--- src/rtl/axi_fsm_pkg.sv ---
// Shared definitions for the AXI read/write protocol FSMs: handshake state
// encoding, burst/response codes and the captured AR control payload.
package axi_fsm_pkg;

  localparam int unsigned LEN_W   = 8;
  localparam int unsigned SIZE_W  = 3;
  localparam int unsigned BURST_W = 2;
  localparam int unsigned RESP_W  = 2;

  // Handshake phase: WAIT = idle, COMMIT = valid&&ready this cycle, ASSERT = valid held.
  typedef enum logic [1:0] {
    ST_WAIT   = 2'b00,
    ST_COMMIT = 2'b01,
    ST_ASSERT = 2'b10
  } fsm_state_t;

  localparam logic [BURST_W-1:0] BURST_FIXED = 2'b00;
  localparam logic [BURST_W-1:0] BURST_INCR  = 2'b01;
  localparam logic [BURST_W-1:0] BURST_WRAP  = 2'b10;
  localparam logic [BURST_W-1:0] BURST_RSVD  = 2'b11;

  localparam logic [RESP_W-1:0] RESP_OKAY   = 2'b00;
  localparam logic [RESP_W-1:0] RESP_SLVERR = 2'b10;

  typedef struct packed {
    logic [LEN_W-1:0]   len;
    logic [SIZE_W-1:0]  size;
    logic [BURST_W-1:0] burst;
  } ar_ctl_t;

  // WRAP bursts are only defined for 2, 4, 8 or 16 beats.
  function automatic logic wrap_len_ok(input logic [LEN_W-1:0] len);
    return (len == 8'd1) || (len == 8'd3) || (len == 8'd7) || (len == 8'd15);
  endfunction

endpackage

--- src/rtl/axi_read_protocol_burst_addr.sv ---
// Next-beat address for FIXED/INCR/WRAP bursts plus the illegal-burst flag.
// Illegal bursts that move at all advance as INCR.
module axi_burst_addr
  import axi_fsm_pkg::*;
#(
  parameter int unsigned AW = 32
) (
  input  logic [AW-1:0]      addr,
  input  logic [LEN_W-1:0]   len,
  input  logic [SIZE_W-1:0]  size,
  input  logic [BURST_W-1:0] burst,
  output logic [AW-1:0]      next_addr,
  output logic               illegal
);

  logic [AW-1:0] incr;
  logic [AW-1:0] container;
  logic [AW-1:0] wrap_mask;
  logic [AW-1:0] incr_addr;

  always_comb begin
    incr      = AW'(1) << size;
    container = (AW'(len) + AW'(1)) << size;
    wrap_mask = container - AW'(1);
    incr_addr = addr + incr;
    illegal   = (burst == BURST_RSVD) || (size > 3'd3) ||
                ((burst == BURST_WRAP) && !wrap_len_ok(len));
    next_addr = incr_addr;
    case (burst)
      BURST_FIXED: next_addr = addr;
      BURST_WRAP: begin
        if (!illegal) next_addr = (addr & ~wrap_mask) | (incr_addr & wrap_mask);
      end
      default: next_addr = incr_addr;
    endcase
  end

endmodule

--- src/rtl/axi_read_protocol.sv ---
// AR/R channel protocol FSMs for one AXI4 read slave port: accepts a burst,
// walks the beat addresses for the data source and returns registered R beats.
module axi_read_protocol
  import axi_fsm_pkg::*;
#(
  parameter int unsigned AW = 32,
  parameter int unsigned DW = 64
) (
  input  logic                axi_aclk,
  input  logic                axi_areset,
  input  logic [AW-1:0]       araddr_in,
  input  logic [LEN_W-1:0]    arlen_in,
  input  logic [SIZE_W-1:0]   arsize_in,
  input  logic [BURST_W-1:0]  arburst_in,
  input  logic                arvalid_in,
  input  logic                rready_in,
  input  logic [DW-1:0]       rdata_in,
  input  logic [RESP_W-1:0]   rresp_in,
  input  logic                rvalid_in,
  output logic [AW-1:0]       axi_araddr,
  output logic [LEN_W-1:0]    axi_arlen,
  output logic [SIZE_W-1:0]   axi_arsize,
  output logic [BURST_W-1:0]  axi_arburst,
  output logic                axi_arvalid,
  output logic                axi_arready,
  output logic [DW-1:0]       axi_rdata,
  output logic [RESP_W-1:0]   axi_rresp,
  output logic                axi_rlast,
  output logic                axi_rvalid,
  output logic                axi_rready,
  output logic [AW-1:0]       rd_addr,
  output logic                r_active
);

  fsm_state_t ar_state, ar_state_nxt;
  fsm_state_t r_state, r_state_nxt;

  ar_ctl_t       ar_ctl, ar_ctl_nxt;
  logic [AW-1:0] araddr_nxt;
  logic          arvalid_nxt, arready_nxt;
  logic          ar_commit_c;

  ar_ctl_t          b_ctl, b_ctl_nxt;
  logic [LEN_W-1:0] beats_left, beats_left_nxt;
  logic [AW-1:0]    rd_addr_nxt;
  logic             r_active_nxt;
  logic [DW-1:0]    rdata_nxt;
  logic [RESP_W-1:0] rresp_nxt;
  logic             rlast_nxt, rvalid_nxt;

  logic [AW-1:0] next_addr_c;
  logic          burst_err_c;

  assign axi_arlen   = ar_ctl.len;
  assign axi_arsize  = ar_ctl.size;
  assign axi_arburst = ar_ctl.burst;

  axi_burst_addr #(.AW(AW)) u_burst_addr (
    .addr      (rd_addr),
    .len       (b_ctl.len),
    .size      (b_ctl.size),
    .burst     (b_ctl.burst),
    .next_addr (next_addr_c),
    .illegal   (burst_err_c)
  );

  // State and registered outputs
  always_ff @(posedge axi_aclk or posedge axi_areset) begin
    if (axi_areset) begin
      ar_state    <= ST_WAIT;
      r_state     <= ST_WAIT;
      axi_araddr  <= '0;
      ar_ctl      <= '0;
      axi_arvalid <= 1'b0;
      axi_arready <= 1'b0;
      b_ctl       <= '0;
      beats_left  <= '0;
      rd_addr     <= '0;
      r_active    <= 1'b0;
      axi_rdata   <= '0;
      axi_rresp   <= '0;
      axi_rlast   <= 1'b0;
      axi_rvalid  <= 1'b0;
      axi_rready  <= 1'b0;
    end else begin
      ar_state    <= ar_state_nxt;
      r_state     <= r_state_nxt;
      axi_araddr  <= araddr_nxt;
      ar_ctl      <= ar_ctl_nxt;
      axi_arvalid <= arvalid_nxt;
      axi_arready <= arready_nxt;
      b_ctl       <= b_ctl_nxt;
      beats_left  <= beats_left_nxt;
      rd_addr     <= rd_addr_nxt;
      r_active    <= r_active_nxt;
      axi_rdata   <= rdata_nxt;
      axi_rresp   <= rresp_nxt;
      axi_rlast   <= rlast_nxt;
      axi_rvalid  <= rvalid_nxt;
      axi_rready  <= rready_in;
    end
  end

  // AR next state: only one burst in flight, so a new request waits for !r_active
  always_comb begin
    ar_state_nxt = ar_state;
    case (ar_state)
      ST_WAIT:   if (arvalid_in) ar_state_nxt = r_active ? ST_ASSERT : ST_COMMIT;
      ST_ASSERT: if (!r_active) ar_state_nxt = ST_COMMIT;
      ST_COMMIT: ar_state_nxt = arvalid_in ? ST_ASSERT : ST_WAIT;
      default:   ar_state_nxt = ST_WAIT;
    endcase
  end

  // AR outputs
  always_comb begin
    araddr_nxt  = axi_araddr;
    ar_ctl_nxt  = ar_ctl;
    arvalid_nxt = axi_arvalid;
    arready_nxt = axi_arready;
    ar_commit_c = 1'b0;
    case (ar_state)
      ST_WAIT: begin
        if (arvalid_in) begin
          araddr_nxt  = araddr_in;
          ar_ctl_nxt  = '{len: arlen_in, size: arsize_in, burst: arburst_in};
          arvalid_nxt = 1'b1;
          arready_nxt = !r_active;
        end
      end
      ST_ASSERT: begin
        if (!r_active) arready_nxt = 1'b1;
      end
      ST_COMMIT: begin
        ar_commit_c = 1'b1;
        arready_nxt = 1'b0;
        if (arvalid_in) begin
          araddr_nxt  = araddr_in;
          ar_ctl_nxt  = '{len: arlen_in, size: arsize_in, burst: arburst_in};
          arvalid_nxt = 1'b1;
        end else begin
          arvalid_nxt = 1'b0;
        end
      end
      default: ;
    endcase
  end

  // R next state: r_state==COMMIT exactly when axi_rvalid && axi_rready
  always_comb begin
    r_state_nxt = r_state;
    case (r_state)
      ST_WAIT: begin
        if (r_active && rvalid_in) r_state_nxt = rready_in ? ST_COMMIT : ST_ASSERT;
      end
      ST_ASSERT: begin
        if (rready_in) r_state_nxt = ST_COMMIT;
      end
      ST_COMMIT: begin
        if (axi_rlast || !rvalid_in) r_state_nxt = ST_WAIT;
        else                         r_state_nxt = rready_in ? ST_COMMIT : ST_ASSERT;
      end
      default: r_state_nxt = ST_WAIT;
    endcase
  end

  // R outputs and burst bookkeeping
  always_comb begin
    b_ctl_nxt      = b_ctl;
    beats_left_nxt = beats_left;
    rd_addr_nxt    = rd_addr;
    r_active_nxt   = r_active;
    rdata_nxt      = axi_rdata;
    rresp_nxt      = axi_rresp;
    rlast_nxt      = axi_rlast;
    rvalid_nxt     = axi_rvalid;
    if (ar_commit_c) begin
      rd_addr_nxt    = axi_araddr;
      beats_left_nxt = ar_ctl.len;
      b_ctl_nxt      = ar_ctl;
      r_active_nxt   = 1'b1;
    end
    case (r_state)
      ST_WAIT: begin
        if (r_active && rvalid_in) begin
          rdata_nxt  = rdata_in;
          rresp_nxt  = burst_err_c ? RESP_SLVERR : rresp_in;
          rlast_nxt  = (beats_left == 8'd0);
          rvalid_nxt = 1'b1;
        end
      end
      ST_COMMIT: begin
        beats_left_nxt = beats_left - 8'd1;
        rd_addr_nxt    = next_addr_c;
        if (axi_rlast) begin
          r_active_nxt = 1'b0;
          rvalid_nxt   = 1'b0;
        end else if (rvalid_in) begin
          // beats_left is being decremented this cycle, so the new beat is last at 1
          rdata_nxt  = rdata_in;
          rresp_nxt  = burst_err_c ? RESP_SLVERR : rresp_in;
          rlast_nxt  = (beats_left == 8'd1);
          rvalid_nxt = 1'b1;
        end else begin
          rvalid_nxt = 1'b0;
        end
      end
      default: ;
    endcase
  end

endmodule
--- config.mk ---
export PLATFORM = ihp-sg13g2
export DESIGN_NAME = axi_read_protocol
export DESIGN_NICKNAME = d
export VERILOG_FILES = /design/src/rtl/axi_fsm_pkg.sv /design/src/rtl/axi_read_protocol_burst_addr.sv /design/src/rtl/axi_read_protocol.sv
export SDC_FILE = /design/constraint.sdc
export NUM_CORES = 1
export LEC_CHECK = 0
export ABC_CLOCK_PERIOD_IN_PS = 9600
export BUFFER_PORTS_ARGS = -buffer_cell sg13g2_buf_1
export CAP_MARGIN = 20
export CORE_ASPECT_RATIO = 0.5
export CORE_MARGIN = 25
export CORE_UTILIZATION = 30
export CTS_BUF_LIST = sg13g2_buf_16
export DETAILED_ROUTE_END_ITERATION = 7
export PLACE_DENSITY = 0.6
export SLEW_MARGIN = 5
export SYNTH_ARGS = -nofsm -noshare
export SYNTH_HDL_FRONTEND = slang
export SYNTH_SLANG_ARGS = --single-unit
--- constraint.sdc ---
create_clock -name axi_aclk -period 9.6 [get_ports axi_aclk]
set_input_delay 0 -clock axi_aclk [delete_from_list [all_inputs] [get_ports axi_aclk]]
set_output_delay 0 -clock axi_aclk [all_outputs]
set_load 0.03 [all_outputs]
======== Yosys cells after proc, flatten, opt, wreduce, memory -nomap -nowiden ========
Cells that the tools add are included.
word-level totals
  flip-flop bits (word level) ............. 174
  output and inout port bits .............. 149
operators by class
  mux-type cells .......................... 43
  equal/unequal tests ..................... 18
  bitwise gates (word level) .............. 4
  add/subtract/negate cells ............... 4
  reductions and logical operators ........ 28
  shifts and indexed selects .............. 2
  order comparisons ....................... 1
operators by type and width
  kind                                                                  number
  64-bit 2-to-1 mux                                                     3
  64-bit one-hot mux with 2 select lines                                1
  32-bit 2-to-1 mux                                                     3
  32-bit bitwise AND                                                    2
  32-bit one-hot mux with 2 select lines                                1
  32-bit adder                                                          1
  32-bit NOT                                                            1
  32-bit bitwise OR                                                     1
  1-bit by 3-bit left shift with 32-bit output, first input constant    1
  32-bit by 3-bit left shift with 32-bit output                         1
  32-bit by 1-bit subtractor with 32-bit output, second input constant  1
  2-bit 2-to-1 mux                                                      12
  8-bit by 1-bit == test with 1-bit output, second input constant       2
  8-bit 2-to-1 mux                                                      2
  1-bit 2-to-1 mux                                                      14
  2-bit != test, second input constant                                  7
  2-bit one-hot mux with 3 select lines                                 2
  2-bit AND reduction                                                   6
  8-bit by 1-bit adder with 9-bit output, second input constant         1
  2-bit == test, second input constant                                  4
  8-bit by 2-bit == test with 1-bit output, second input constant       1
  8-bit by 3-bit == test with 1-bit output, second input constant       1
  8-bit by 4-bit == test with 1-bit output, second input constant       1
  8-bit logical NOT                                                     1
  other kinds (15)                                                      30

======== Logic depth before layout (Yosys ltp) ========
Gate-level depths: netlist (run 1).
  depth in word-level cells ............... 11
  gate-level depth with buffers ........... 11
  mapped depth without buffers ............ 7

======== Cells and area by module ========
From an unflattened synthesis (run 1), not the netlist that was laid out.
unflattened totals
  cells, all modules ...................... 752
  area, all modules ....................... 15900.9 µm²
by module, submodules not included
  module             area an instance (µm²)  instances  cells each
  axi_read_protocol  13076.2                 1          476
  axi_burst_addr     2824.8                  1          276

======== Least setup slack after synthesis (run 1) ========
OpenSTA, ideal clock, no wires.
  path type ............................... register to register
  start ................................... reg rd_addr[9]
  end ..................................... reg rd_addr[23]
  library setup time ...................... 0.140 ns
  arrival time ............................ 1.619 ns
  stages on the path, launching flop included .. 12
  data required time ...................... 9.460 ns
  setup slack ............................. 7.841 ns
  cells stage by stage .................... dfrbpq_1 -> buf_8 -> and4_1 -> buf_4 -> and4_2 -> and3_2 -> and2_2 -> buf_8 -> and3_2 -> buf_8 -> nand4_1 -> a221oi_1
on the way
  word-level cells in the longest chain between the ends .. 6
RTL lines
  element                                   line                                text
  start, declared                           axi_read_protocol.sv:31             output logic [AW-1:0] rd_addr,
  start signal, assigned                    axi_read_protocol.sv:94             rd_addr <= rd_addr_nxt;
  32-bit adder *                            axi_read_protocol_burst_addr.sv:25  incr_addr = addr + incr;
  32-bit bitwise AND                        axi_read_protocol_burst_addr.sv:32  if (!illegal) next_addr = (addr & ~wrap_mask) | (incr_addr & wrap_mask);
  32-bit bitwise OR                         axi_read_protocol_burst_addr.sv:32
  32-bit 2-to-1 mux                         axi_read_protocol_burst_addr.sv:32
  32-bit one-hot mux with 2 select lines *  axi_read_protocol_burst_addr.sv:29  case (burst)
  32-bit 2-to-1 mux *                       axi_read_protocol.sv:183            case (r_state)
Mark *: on every way between the ends. The rest lies on a longest branch, timed or not.
A chain may end at the register's enable or synchronous reset.

======== Worst setup path after layout (run 1) ========
  start ................................... reg b_ctl[2] (netlist bit)
  end ..................................... reg rd_addr[25]
on the way
  word-level cells in the longest chain between the ends .. 8
  elaborated cells on any way between the ends .. 14
RTL lines
  element                                        line                                text
  start, declared                                axi_read_protocol.sv:43             ar_ctl_t b_ctl, b_ctl_nxt;
  start signal, assigned                         axi_read_protocol.sv:92             b_ctl <= b_ctl_nxt;
  32-bit by 3-bit left shift with 32-bit output  axi_read_protocol_burst_addr.sv:23  container = (AW'(len) + AW'(1)) << size;
  32-bit by 1-bit subtractor with 32-bit output  axi_read_protocol_burst_addr.sv:24  wrap_mask = container - AW'(1);
  32-bit NOT                                     axi_read_protocol_burst_addr.sv:32
  32-bit bitwise AND                             axi_read_protocol_burst_addr.sv:32
  32-bit bitwise OR                              axi_read_protocol_burst_addr.sv:32
  32-bit 2-to-1 mux                              axi_read_protocol_burst_addr.sv:32
  32-bit one-hot mux with 2 select lines *       axi_read_protocol_burst_addr.sv:29
  32-bit 2-to-1 mux *                            axi_read_protocol.sv:183
Marks and branches as above.

==> results of run 1 <==
[per-layer routing]
layer / share of wire (%) / GRT usage (%)
Metal4: 3.3 / 0.164
Metal5: 0.058 / 0
Metal2: 63 / 21.0
Metal3: 33 / 8.75
[worst max-delay path by stage]
stage / start / to / slack [ns] / depth (start not counted)
final: b_ctl[2]$_DFFE_PP0P_ / rd_addr[25]$_DFFE_PP0P_ / 7.63 / 9
after CTS: b_ctl[2]$_DFFE_PP0P_ / rd_addr[25]$_DFFE_PP0P_ / 7.68 / 9
after detailed placement: b_ctl[2]$_DFFE_PP0P_ / rd_addr[25]$_DFFE_PP0P_ / 7.67 / 9
after global routing: b_ctl[2]$_DFFE_PP0P_ / rd_addr[25]$_DFFE_PP0P_ / 7.45 / 9
after floorplan: axi_areset / ar_state[0]$_DFFE_PP0P_ / 6.44 / 1
after global placement: b_ctl[2]$_DFFE_PP0P_ / rd_addr[25]$_DFFE_PP0P_ / 7.76 / 9
[cells by family after synthesis]
logic type / count (synthesis) / share of synthesized area (%)
buffers and inverters: 80 / 4.37
AND/OR/NAND/NOR: 241 / 14.8
XOR/XNOR: 4 / 0.386
AO/OA/AOI/OAI: 131 / 8.89
flip-flops: 174 / 56.7
multiplexers: 123 / 14.8
[final cells by class]
type                    count  area [sq um]  area share, %
inverters                  25           138          0.652
clock inverters            14          76.2          0.360
flip-flops and latches    174          8520           40.3
multi-input cells         499          5860           27.7
repair buffers            456          4340           20.5
clock buffers              49          2220           10.5
[power groups by stage]
stage	combinational, mW	clock, mW	sequential, mW
6_report	1.04	1.04	1.62
5_1_grt	1.11	1.08	1.65
4_1_cts	1.04	1.04	1.62
3_5_place_dp	1.00	0	1.62
3_3_place_gp	1.00	0	1.61
2_1_floorplan	0.451	0	1.82
[Yosys cell counts]
| library cell | instances |
|---|---|
| nand3b_1 | 8 |
| dfrbpq_1 | 174 |
| a22oi_1 | 21 |
| buf_8 | 6 |
| nor2b_1 | 11 |
| mux2_1 | 123 |
| nand3_1 | 28 |
| xnor2_1 | 4 |
| a21oi_2 | 1 |
| inv_2 | 1 |
| nor2_2 | 1 |
| or3_1 | 3 |
| buf_2 | 4 |
| buf_4 | 2 |
| or2_1 | 5 |
| and2_2 | 1 |
| nand2b_1 | 15 |
| a21oi_1 | 26 |
| and3_1 | 7 |
| nor4_1 | 14 |
| and3_2 | 2 |
| nand4_1 | 13 |
| a221oi_1 | 14 |
| nand2_1 | 34 |
| a21o_1 | 8 |
| o21ai_1 | 61 |
| nor3_1 | 21 |
| and4_2 | 1 |
| nor2_1 | 50 |
| and4_1 | 12 |
| inv_1 | 24 |
| and2_1 | 15 |
| buf_1 | 43 |
[registers in the layout (all words and copies together), names as in the netlist]
register	cells
axi_rready	1
b_ctl	13
axi_arburst	2
beats_left	8
ar_state	2
rd_addr	32
r_active	1
r_state	2
axi_araddr	32
axi_rresp	2
axi_arlen	8
axi_arvalid	1
axi_rdata	64
axi_arready	1
axi_arsize	3
axi_rlast	1
axi_rvalid	1
[critical path, delay by kind of cell, from the launching register on]
kind | cells | cell delay [ns]
flip-flops | 1 | 0.18
buffers and inverters | 2 | 0.39
AND/OR/NAND/NOR | 4 | 0.68
AO/OA/AOI/OAI | 3 | 0.58
==> reports/metrics.csv, run 1 <==
metric,value,unit
ff2ff_path_depth,9,
clockBufferDepth,3,
num_antenna_cells,0,
wl_metal2,27300,um
cp_cell_sequence,buf_1 -> o21ai_1 -> nor4_1 -> o21ai_1 -> a21oi_2 -> buf_1 -> and4_1 -> nor3_1 -> nor4_1,
rsz0062_at_grt,no,
layout_commonest_cell,buf_1,
drt-pass1-iter-count,5,
wl_per_cell,35.3,um
p_sw,1.13,mW
finalSetupViolations,0,
clkPwrFrac,28.1,%
vias,7737,
min_from,rvalid_in,
p_leak,1920,nW
drc,0,
fin_nets,1321,
dpl.cell_count,1040,
clock_sinks,174,
finClkSkew,0.00755,ns
yosysTopAreaCellShare,56.7,%
powerDensity,174,nW/um^2
cts_tree,built,
clk_latency,0.29,ns
slew_viol_final,0,
cp_slowest_stage_delay,0.25,ns
min_period,1.97,ns
ir_drop,2450,uV
synth.distinct_cells,33,
grt_pass1_wl,62400,um
final_cell_mix,"buf_1, dfrbpq_1, mux2_1, dlygate4sd3_1, o21ai_1",
start_kind,register,
place_area,17000,sq um
cts_max_level,5,
p_int,2.56,mW
total_power,3.69,mW
synth_seq_cells,174,
combPwrFrac,28.1,%
antenna_left,0,
endpoint_kind,register,
grt_max_degree,17,
p_sw_share,30.5,%
fin_util,43.2,%
clock.fmax,509,MHz
drv_cap,0,
path_max_fanout,8,
ys.warnings.count,1,
fin_worst_hold_slack,0.0426,ns
wl_metal4,1430,um
fillers,2835,
r2r_end,rd_addr[25]$_DFFE_PP0P_,
die-area,76400,sq um
coreArea,48900,sq um
r2r_setup_slack,7.63,ns
drt_iter0_drc,496,
tightest_slew,0.484,ns
worstPathRequired,9.74,ns
place_congestion,0.486,
tap_cells,0,
ioPinCount,265,
min_to,axi_rlast$_DFFE_PP0P_,
cts_hold_buf,114,
place_hpwl,32300,um
rows,41,
postCtsSetupBuffers,0,
grt_pass1_vias,7884,
path_clk_slew,0.02,ns
wl_metal3,14300,um
die_x,367,um
synth-seq-area-share,56.7,%
setup_slack,7.63,ns
synth.area.top_cells,"dfrbpq_1, mux2_1, o21ai_1, nor2_1, buf_1",
die_h,208,um
cts_resized,0,
numPortBuffers,264,
syn_nets,869,
crit_arrival,2.11,ns
hold_violations,0,
numCtsBuffers,49,
hold_class,primary input to register,
areaGrowthSynthToFinish,40.7,%
antenna_found_initial,0,
slew_headroom,80.7,%
synthCells,753,
violations,fanout limit,
synth_area,15000,sq um
gr-total-overflow,0,
crit_slowest_cell,o21ai_1,
finalSetupTns,0,ns
synth.avg_cell_area,20.0,sq um
layout.cells.non_filler,1217,
period_share,20.5,%
drv_fanout,1,
r2r-start,b_ctl[2]$_DFFE_PP0P_,
final_area,21200,sq um
status,"finished, violations left",
yosysTopAreaCell,dfrbpq_1,
dp_slack,7.67,ns
track_usage,7.12,%
seqPwrFrac,43.8,%
routed_wl,43000,um
start_util,30.7,%
holdPathStages,4,
worst-setup-path-type,register to register,
drive_gt1_share,4.60,%
vias_per_cell,6.36,
cts_root_buf,buf_16,
(Power assumes the default switching activity.)
==> run 2, diff against run 1 <==
--- a/config.mk
+++ b/config.mk
@@ -5,7 +5,7 @@
 export SDC_FILE = /design/constraint.sdc
 export NUM_CORES = 1
 export LEC_CHECK = 0
-export ABC_CLOCK_PERIOD_IN_PS = 9600
+export ABC_CLOCK_PERIOD_IN_PS = 1810
 export BUFFER_PORTS_ARGS = -buffer_cell sg13g2_buf_1
 export CAP_MARGIN = 20
 export CORE_ASPECT_RATIO = 0.5
==> constraint.sdc (replaced) <==
create_clock -name axi_aclk -period 1.81 [get_ports axi_aclk]
set_input_delay 0 -clock axi_aclk [delete_from_list [all_inputs] [get_ports axi_aclk]]
set_output_delay 0 -clock axi_aclk [all_outputs]
set_load 0.03 [all_outputs]
==> run 2 against run 1 <==
Compared with the run above: the run still ends with fanout limit unresolved; utilization grew 0.40 points; final cell count grew 2.1%; global-route usage is essentially flat; register-to-register slack lost 7.5 ns; count of clock-buffer cells in the layout is the same; critical path type unchanged; highest routed layer is now Metal4.
==> reports/metrics.csv, run 2 (synthesized netlist as in run 1, its figures left out) <==
metric,value,unit
status,"finished, violations left",
violations,fanout limit,
reg_top3,"axi_rdata x64, axi_araddr x32, rd_addr x32",
crit_slowest_cell,dfrbpq_1,
antenna_left,0,
tap_cells,0,
cts_tree,built,
drt_iter0_drc,531,
worst-setup-path-type,register to register,
endpoint_kind,register,
period_share,94.1,%
antenna_found_initial,0,
r2r_setup_slack,0.11,ns
drive_gt1_share,5.23,%
drv_cap,0,
cp_slowest_stage_delay,0.23,ns
coreArea,48900,sq um
slew_headroom,83.1,%
start_kind,register,
grt_pass1_wl,61200,um
largest_register_ffs,64,
crit_arrival,1.87,ns
fin_nets,1347,
p_leak,1910,nW
path_clk_slew,0.02,ns
r2r-start,b_ctl[2]$_DFFE_PP0P_,
min_period,1.70,ns
final_cell_mix,"buf_1, dfrbpq_1, mux2_1, dlygate4sd3_1, o21ai_1",
tightest_slew,0.424,ns
place_area,17200,sq um
cts_root_buf,buf_16,
fin_util,43.6,%
track_usage,7.07,%
rows,41,
ir_drop,17700,uV
worst-path-stages,9,
finalSetupViolations,0,
die_x,367,um
die-area,76400,sq um
fillers,2805,
slew_viol_final,0,
gr-total-overflow,0,
combPwrFrac,28.4,%
crit_family,simple AND/OR/NAND/NOR gates,
wl_per_cell,34.4,um
p_sw,5.97,mW
ff2ff_path_depth,9,
layout_commonest_cell,buf_1,
clk_latency,0.29,ns
worstPathRequired,1.98,ns
critPathBufInv,2,
holdPathStages,4,
drv_fanout,1,
hold_class,primary input to register,
rsz0062_at_grt,no,
min_to,axi_rlast$_DFFE_PP0P_,
min_from,rvalid_in,
finalSetupTns,0,ns
clockBufferDepth,3,
cts_max_level,5,
drc,0,
path_max_fanout,8,
seqPwrFrac,43.7,%
r2r_end,rd_addr[6]$_DFFE_PP0P_,
clock_sinks,174,
postCtsSetupBuffers,0,
clkPwrFrac,28.0,%
ioPinCount,265,
hold_violations,0,
p_int,13.6,mW
p_sw_share,30.5,%
top_register,axi_rdata,
vias,7671,
grt_pass1_vias,7788,
num_antenna_cells,0,
cp_cell_sequence,buf_1 -> buf_1 -> or2_1 -> a21o_1 -> nand3_1 -> a22oi_1 -> nand3_1 -> o21ai_1 -> mux2_1,
grt_max_degree,17,
place_congestion,0.446,
areaGrowthSynthToFinish,42.0,%
final_area,21400,sq um
die_h,208,um
vias_per_cell,6.17,
place_hpwl,32800,um
numPortBuffers,264,
numCtsBuffers,49,
finClkSkew,0.00531,ns
drt-pass1-iter-count,5,
clock.fmax,587,MHz
routed_wl,42800,um
start_util,30.7,%
powerDensity,917,nW/um^2
==> run 2: layout make-up <==
cell class / instances / area (sq um) / area share, %
multi-input cells: 499 / 5860 / 27.4
flip-flops and latches: 174 / 8520 / 39.9
repair buffers: 482 / 4540 / 21.2
clock buffers: 49 / 2220 / 10.4
clock inverters: 14 / 76.2 / 0.357
inverters: 25 / 140 / 0.654
==> run 2: worst max path at each step <==
| stage | startpoint | endpoint | slack [ns] |
|---|---|---|---|
| 2_1_floorplan | rd_addr[9]$_DFFE_PP0P_ | rd_addr[23]$_DFFE_PP0P_ | 0.05 |
| 3_3_place_gp | rd_addr[11]$_DFFE_PP0P_ | rd_addr[29]$_DFFE_PP0P_ | 0.17 |
| 3_5_place_dp | rd_addr[11]$_DFFE_PP0P_ | rd_addr[29]$_DFFE_PP0P_ | 0.15 |
| 4_1_cts | rd_addr[11]$_DFFE_PP0P_ | rd_addr[29]$_DFFE_PP0P_ | 0.13 |
| 5_1_grt | rd_addr[11]$_DFFE_PP0P_ | rd_addr[29]$_DFFE_PP0P_ | 0.01 |
| 6_report | b_ctl[2]$_DFFE_PP0P_ | rd_addr[6]$_DFFE_PP0P_ | 0.11 |
==> run 2: worst register-to-register path: stages (launching register included) <==
cell and delay (ns):
dfrbpq_1 0.23, buf_1 0.20, buf_1 0.19, or2_1 0.13, a21o_1 0.11, nand3_1 0.14, a22oi_1 0.13, nand3_1 0.13
o21ai_1 0.14, mux2_1 0.18
==> run 2: power groups by stage <==
stage | combinational, mW | sequential, mW | clock, mW
after floorplan | 2.39 | 9.64 | 0
after global placement | 5.35 | 8.53 | 0
after global routing | 5.94 | 8.73 | 5.67
after CTS | 5.57 | 8.56 | 5.50
after detailed placement | 5.38 | 8.59 | 0
final | 5.56 | 8.56 | 5.48
==> run 2: per-stage QoR <==
stage	power (mW)	hold slack (ns)	setup slack, ns	std cells
6_report	19.6	0.0417	0.107	1243
5_1_grt	20.3	0.0461	0.0137	1243
4_1_cts	19.6	0.0148	0.135	1243
3_5_place_dp	14.0	0.130	0.147	1067
3_3_place_gp	13.9	0.134	0.169	1067
2_1_floorplan	12.0	0.0322	0.0511	753
==> run 2: timing repair <==
action	CTS	global route
endpoints found under the hold margin	117	0
resized for setup	0	0
hold buffers	113	0
==> run 2: per-layer routing <==
layer	vias up	track usage [%]	routed length [um]
Metal4	0	0.520	1800
Metal2	3645	20.6	27200
Metal1	3820	-	-
Metal5	-	0	0
Metal3	206	8.62	13800
==> run 3, diff against run 2 <==
--- a/config.mk
+++ b/config.mk
@@ -5,16 +5,19 @@
 export SDC_FILE = /design/constraint.sdc
 export NUM_CORES = 1
 export LEC_CHECK = 0
-export ABC_CLOCK_PERIOD_IN_PS = 1810
+export ABC_CLOCK_PERIOD_IN_PS = 1900
 export BUFFER_PORTS_ARGS = -buffer_cell sg13g2_buf_1
 export CAP_MARGIN = 20
+export CELL_PAD_IN_SITES_DETAIL_PLACEMENT = 2
+export CELL_PAD_IN_SITES_GLOBAL_PLACEMENT = 2
 export CORE_ASPECT_RATIO = 0.5
 export CORE_MARGIN = 25
 export CORE_UTILIZATION = 30
 export CTS_BUF_LIST = sg13g2_buf_16
 export DETAILED_ROUTE_END_ITERATION = 7
-export PLACE_DENSITY = 0.6
+export PLACE_DENSITY = 0.78
 export SLEW_MARGIN = 5
 export SYNTH_ARGS = -nofsm -noshare
 export SYNTH_HDL_FRONTEND = slang
+export SYNTH_HIERARCHICAL = 1
 export SYNTH_SLANG_ARGS = --single-unit
==> constraint.sdc (replaced) <==
create_clock -name axi_aclk -period 1.9 [get_ports axi_aclk]
set_input_delay 0 -clock axi_aclk [delete_from_list [all_inputs] [get_ports axi_aclk]]
set_output_delay 0 -clock axi_aclk [all_outputs]
set_load 0.03 [all_outputs]
==> run 3 against run 2 <==
Compared with the run above: the flow finishes with violations (fanout limit, setup timing); final cell count grew 3.8%; fmax shrank 17%; power grew 9.0%; global-route usage grew 2.1 points; die area grew 4.6%; via count grew 20%; first-iteration DRC count grew 62%.
==> reports/metrics.csv, run 3 <==
metric,value,unit
synth_commonest_cells,"mux2_1, dfrbpq_1, o21ai_1",
r2r_end,rd_addr[4]$_DFFE_PP0P_,
period_share,108,%
clk_latency,0.30,ns
violations,"fanout limit, setup timing",
drt-pass1-iter-count,5,
synthCells,752,
rsz0062_at_grt,yes,
min_period,2.05,ns
antenna_found_initial,0,
cts_root_buf,buf_16,
tightest_slew,0.418,ns
synth_area,15900,sq um
finClkSkew,0.0123,ns
r2r_setup_slack,-0.15,ns
clock.fmax,488,MHz
layout.cells.non_filler,1290,
reg_top3,"axi_rdata x64, axi_araddr x32, rd_addr x32",
clkPwrFrac,25.5,%
synth.area.top_cells,"dfrbpq_1, mux2_1, o21ai_1, xnor2_1, nand2_1",
synth_comb_area_leader,multiplexers,
p_sw,7.51,mW
synth_most_common_cell,mux2_1,
antenna_left,0,
synth_xor_area_share,3.65,%
coreArea,51600,sq um
yosysTopAreaCellShare,53.6,%
drive_gt1_share,7.29,%
areaGrowthSynthToFinish,42.3,%
r2r-start,rd_addr[0]$_DFFE_PP0P_,
place_hpwl,36400,um
ff2ff_path_depth,14,
holdPathStages,2,
grt_max_degree,17,
p_sw_share,35.2,%
clock_sinks,174,
wl_per_cell,50.2,um
grt_pass1_wl,82600,um
die_x,376,um
p_int,13.8,mW
vias,9219,
synth.avg_cell_area,21.1,sq um
powerDensity,944,nW/um^2
status,"finished, violations left",
drc,0,
top_register,axi_rdata,
hold_class,primary input to register,
finalSetupViolations,12,
critPathBufInv,8,
seqPwrFrac,39.5,%
finalSetupTns,-0.881,ns
dpl.cell_count,1094,
tap_cells,0,
crit_slowest_cell,a221oi_1,
slew_headroom,83.3,%
synth_compound_area_share,6.17,%
cp_slowest_stage_delay,0.27,ns
crit_arrival,2.23,ns
die_h,213,um
yosys.area_share.simple,10.8,%
multi_input_area,6760,sq um
fin_worst_hold_slack,0.264,ns
syn_nets,868,
synthMuxAreaShare,21.7,%
regArea,8530,sq um
p_leak,2000,nW
final_cell_mix,"buf_1, mux2_1, dfrbpq_1, dlygate4sd3_1, buf_16",
numCtsBuffers,49,
rows,42,
setup_slack,-0.151,ns
synth.distinct_cells,36,
start_kind,register,
ys.warnings.count,4,
hold_violations,0,
routed_wl,64800,um
crit_family,buffers and inverters,
yosysTopAreaCell,dfrbpq_1,
worstPathRequired,2.08,ns
path_clk_slew,0.02,ns
fin_nets,1394,
min_to,axi_rready$_DFF_PP0_,
worst-setup-path-type,register to register,
endpoint_kind,register,
cts_tree,built,
start_util,30.8,%
dp_slack,-0.00730,ns
drv_cap,0,
synth_seq_cells,174,
gr-total-overflow,0,
die-area,79900,sq um
numPortBuffers,264,
drt_iter0_drc,861,
ioPinCount,265,
cp_common_cell,buf_1,
vias_per_cell,7.15,
cts_max_level,5,
clockBufferDepth,3,
path_max_fanout,2,
largest_register_ffs,64,
synth_ff_type,dfrbpq_1,
slew_viol_final,0,
fillers,3166,
drv_fanout,1,
layout_commonest_cell,buf_1,
place_congestion,0.428,
ir_drop,20800,uV
synth-seq-area-share,53.6,%
grt_pass1_vias,8959,
num_antenna_cells,0,
min_from,rready_in,
combPwrFrac,35.0,%
cp_cell_sequence,o21ai_1 -> a221oi_1 -> buf_1 -> buf_1 -> buf_1 -> buf_1 -> buf_1 -> buf_1 -> buf_1 -> buf_1 -> nand2_2 -> a221oi_1 -> xor2_1 -> mux2_1,
track_usage,9.16,%
run 3: cell count changes in the layout (fill, tap and decap cells not counted), sizes merged, moves of 6 or more:
| cell | before | now |
|---|---|---|
| o21ai | 61 | 40 |
| mux2 | 123 | 190 |
| nand3 | 28 | 10 |
| nor2 | 51 | 36 |
| xnor2 | 4 | 25 |
| and4 | 13 | 5 |
| nand2b | 15 | 6 |
| xor2 | 0 | 15 |
| nor4 | 14 | 5 |
| and3 | 9 | 3 |
| buf | 418 | 451 |
| a22oi | 21 | 12 |
run 3: power groups by stage:
stage / combinational (mW) / sequential [mW] / clock (mW)
6_report: 7.47 / 8.45 / 5.45
5_1_grt: 7.94 / 8.57 / 5.58
4_1_cts: 6.88 / 8.22 / 5.26
3_5_place_dp: 6.58 / 8.20 / 0
3_3_place_gp: 6.42 / 8.13 / 0
2_1_floorplan: 3.28 / 9.22 / 0
run 3: stage by stage:
| stage | power [mW] | instance area [sq um] | util (%) |
|---|---|---|---|
| 2_1_floorplan | 12.5 | 15900 | - |
| 3_3_place_gp | 14.5 | 18200 | 35.3 |
| 3_5_place_dp | 14.8 | 18200 | 35.3 |
| 4_1_cts | 20.4 | 22400 | 43.4 |
| 5_1_grt | 22.1 | 22600 | 43.9 |
| 6_report | 21.4 | 22600 | 43.9 |
run 3: final cells by class:
| cell class | instances | share of cell area [%] |
|---|---|---|
| Sequential cell | 174 | 37.7 |
| Multi-Input combinational cell | 515 | 29.9 |
| Timing Repair Buffer | 517 | 21.8 |
| Clock buffer | 49 | 9.82 |
| Inverter | 21 | 0.529 |
| Clock inverter | 14 | 0.337 |
run 3: kinds of logic after synthesis:
family                 Yosys count
multiplexers                   190
AND/OR/NAND/NOR                188
buffers and inverters           63
AO/OA/AOI/OAI                   97
XOR/XNOR                        40
flip-flops                     174
run 3: how the worst max path moves through the flow:
stage	startpoint	to	depth (start not counted)
final	rd_addr[0]$_DFFE_PP0P_	rd_addr[4]$_DFFE_PP0P_	14
after global routing	b_ctl[3]$_DFFE_PP0P_	rd_addr[25]$_DFFE_PP0P_	11
after CTS	b_ctl[2]$_DFFE_PP0P_	rd_addr[4]$_DFFE_PP0P_	12
after detailed placement	rd_addr[2]$_DFFE_PP0P_	rd_addr[25]$_DFFE_PP0P_	10
after global placement	b_ctl[2]$_DFFE_PP0P_	rd_addr[4]$_DFFE_PP0P_	12
after floorplan	rd_addr[1]$_DFFE_PP0P_	rd_addr[25]$_DFFE_PP0P_	10
run 3: what timing repair did:
action / in CTS / in global routing
hold buffers: 115 / 0
setup endpoints to repair: 5 / 22
pin swaps: 1 / 19
setup buffers: 1 / 18
resized for setup: 1 / 24
hold endpoints to repair: 118 / 0
run 3: metal layers:
metal | up-vias | GRT usage [%] | wire length (um)
Metal1 | 3884 | - | -
Metal4 | 2 | 0.453 | 4180
Metal2 | 4905 | 28.8 | 41200
Metal5 | - | 0 | 3
Metal3 | 428 | 9.69 | 19400
run 3: worst register-to-register path, stage delays in order (launching register included):
cell      delay [ns]
dfrbpq_1        0.22
o21ai_1         0.10
a221oi_1        0.19
buf_1           0.11
buf_1           0.08
buf_1           0.09
buf_1           0.09
buf_1           0.09
buf_1           0.09
buf_1           0.09
buf_1           0.12
nand2_2         0.10
a221oi_1        0.27
xor2_1          0.19
mux2_1          0.12
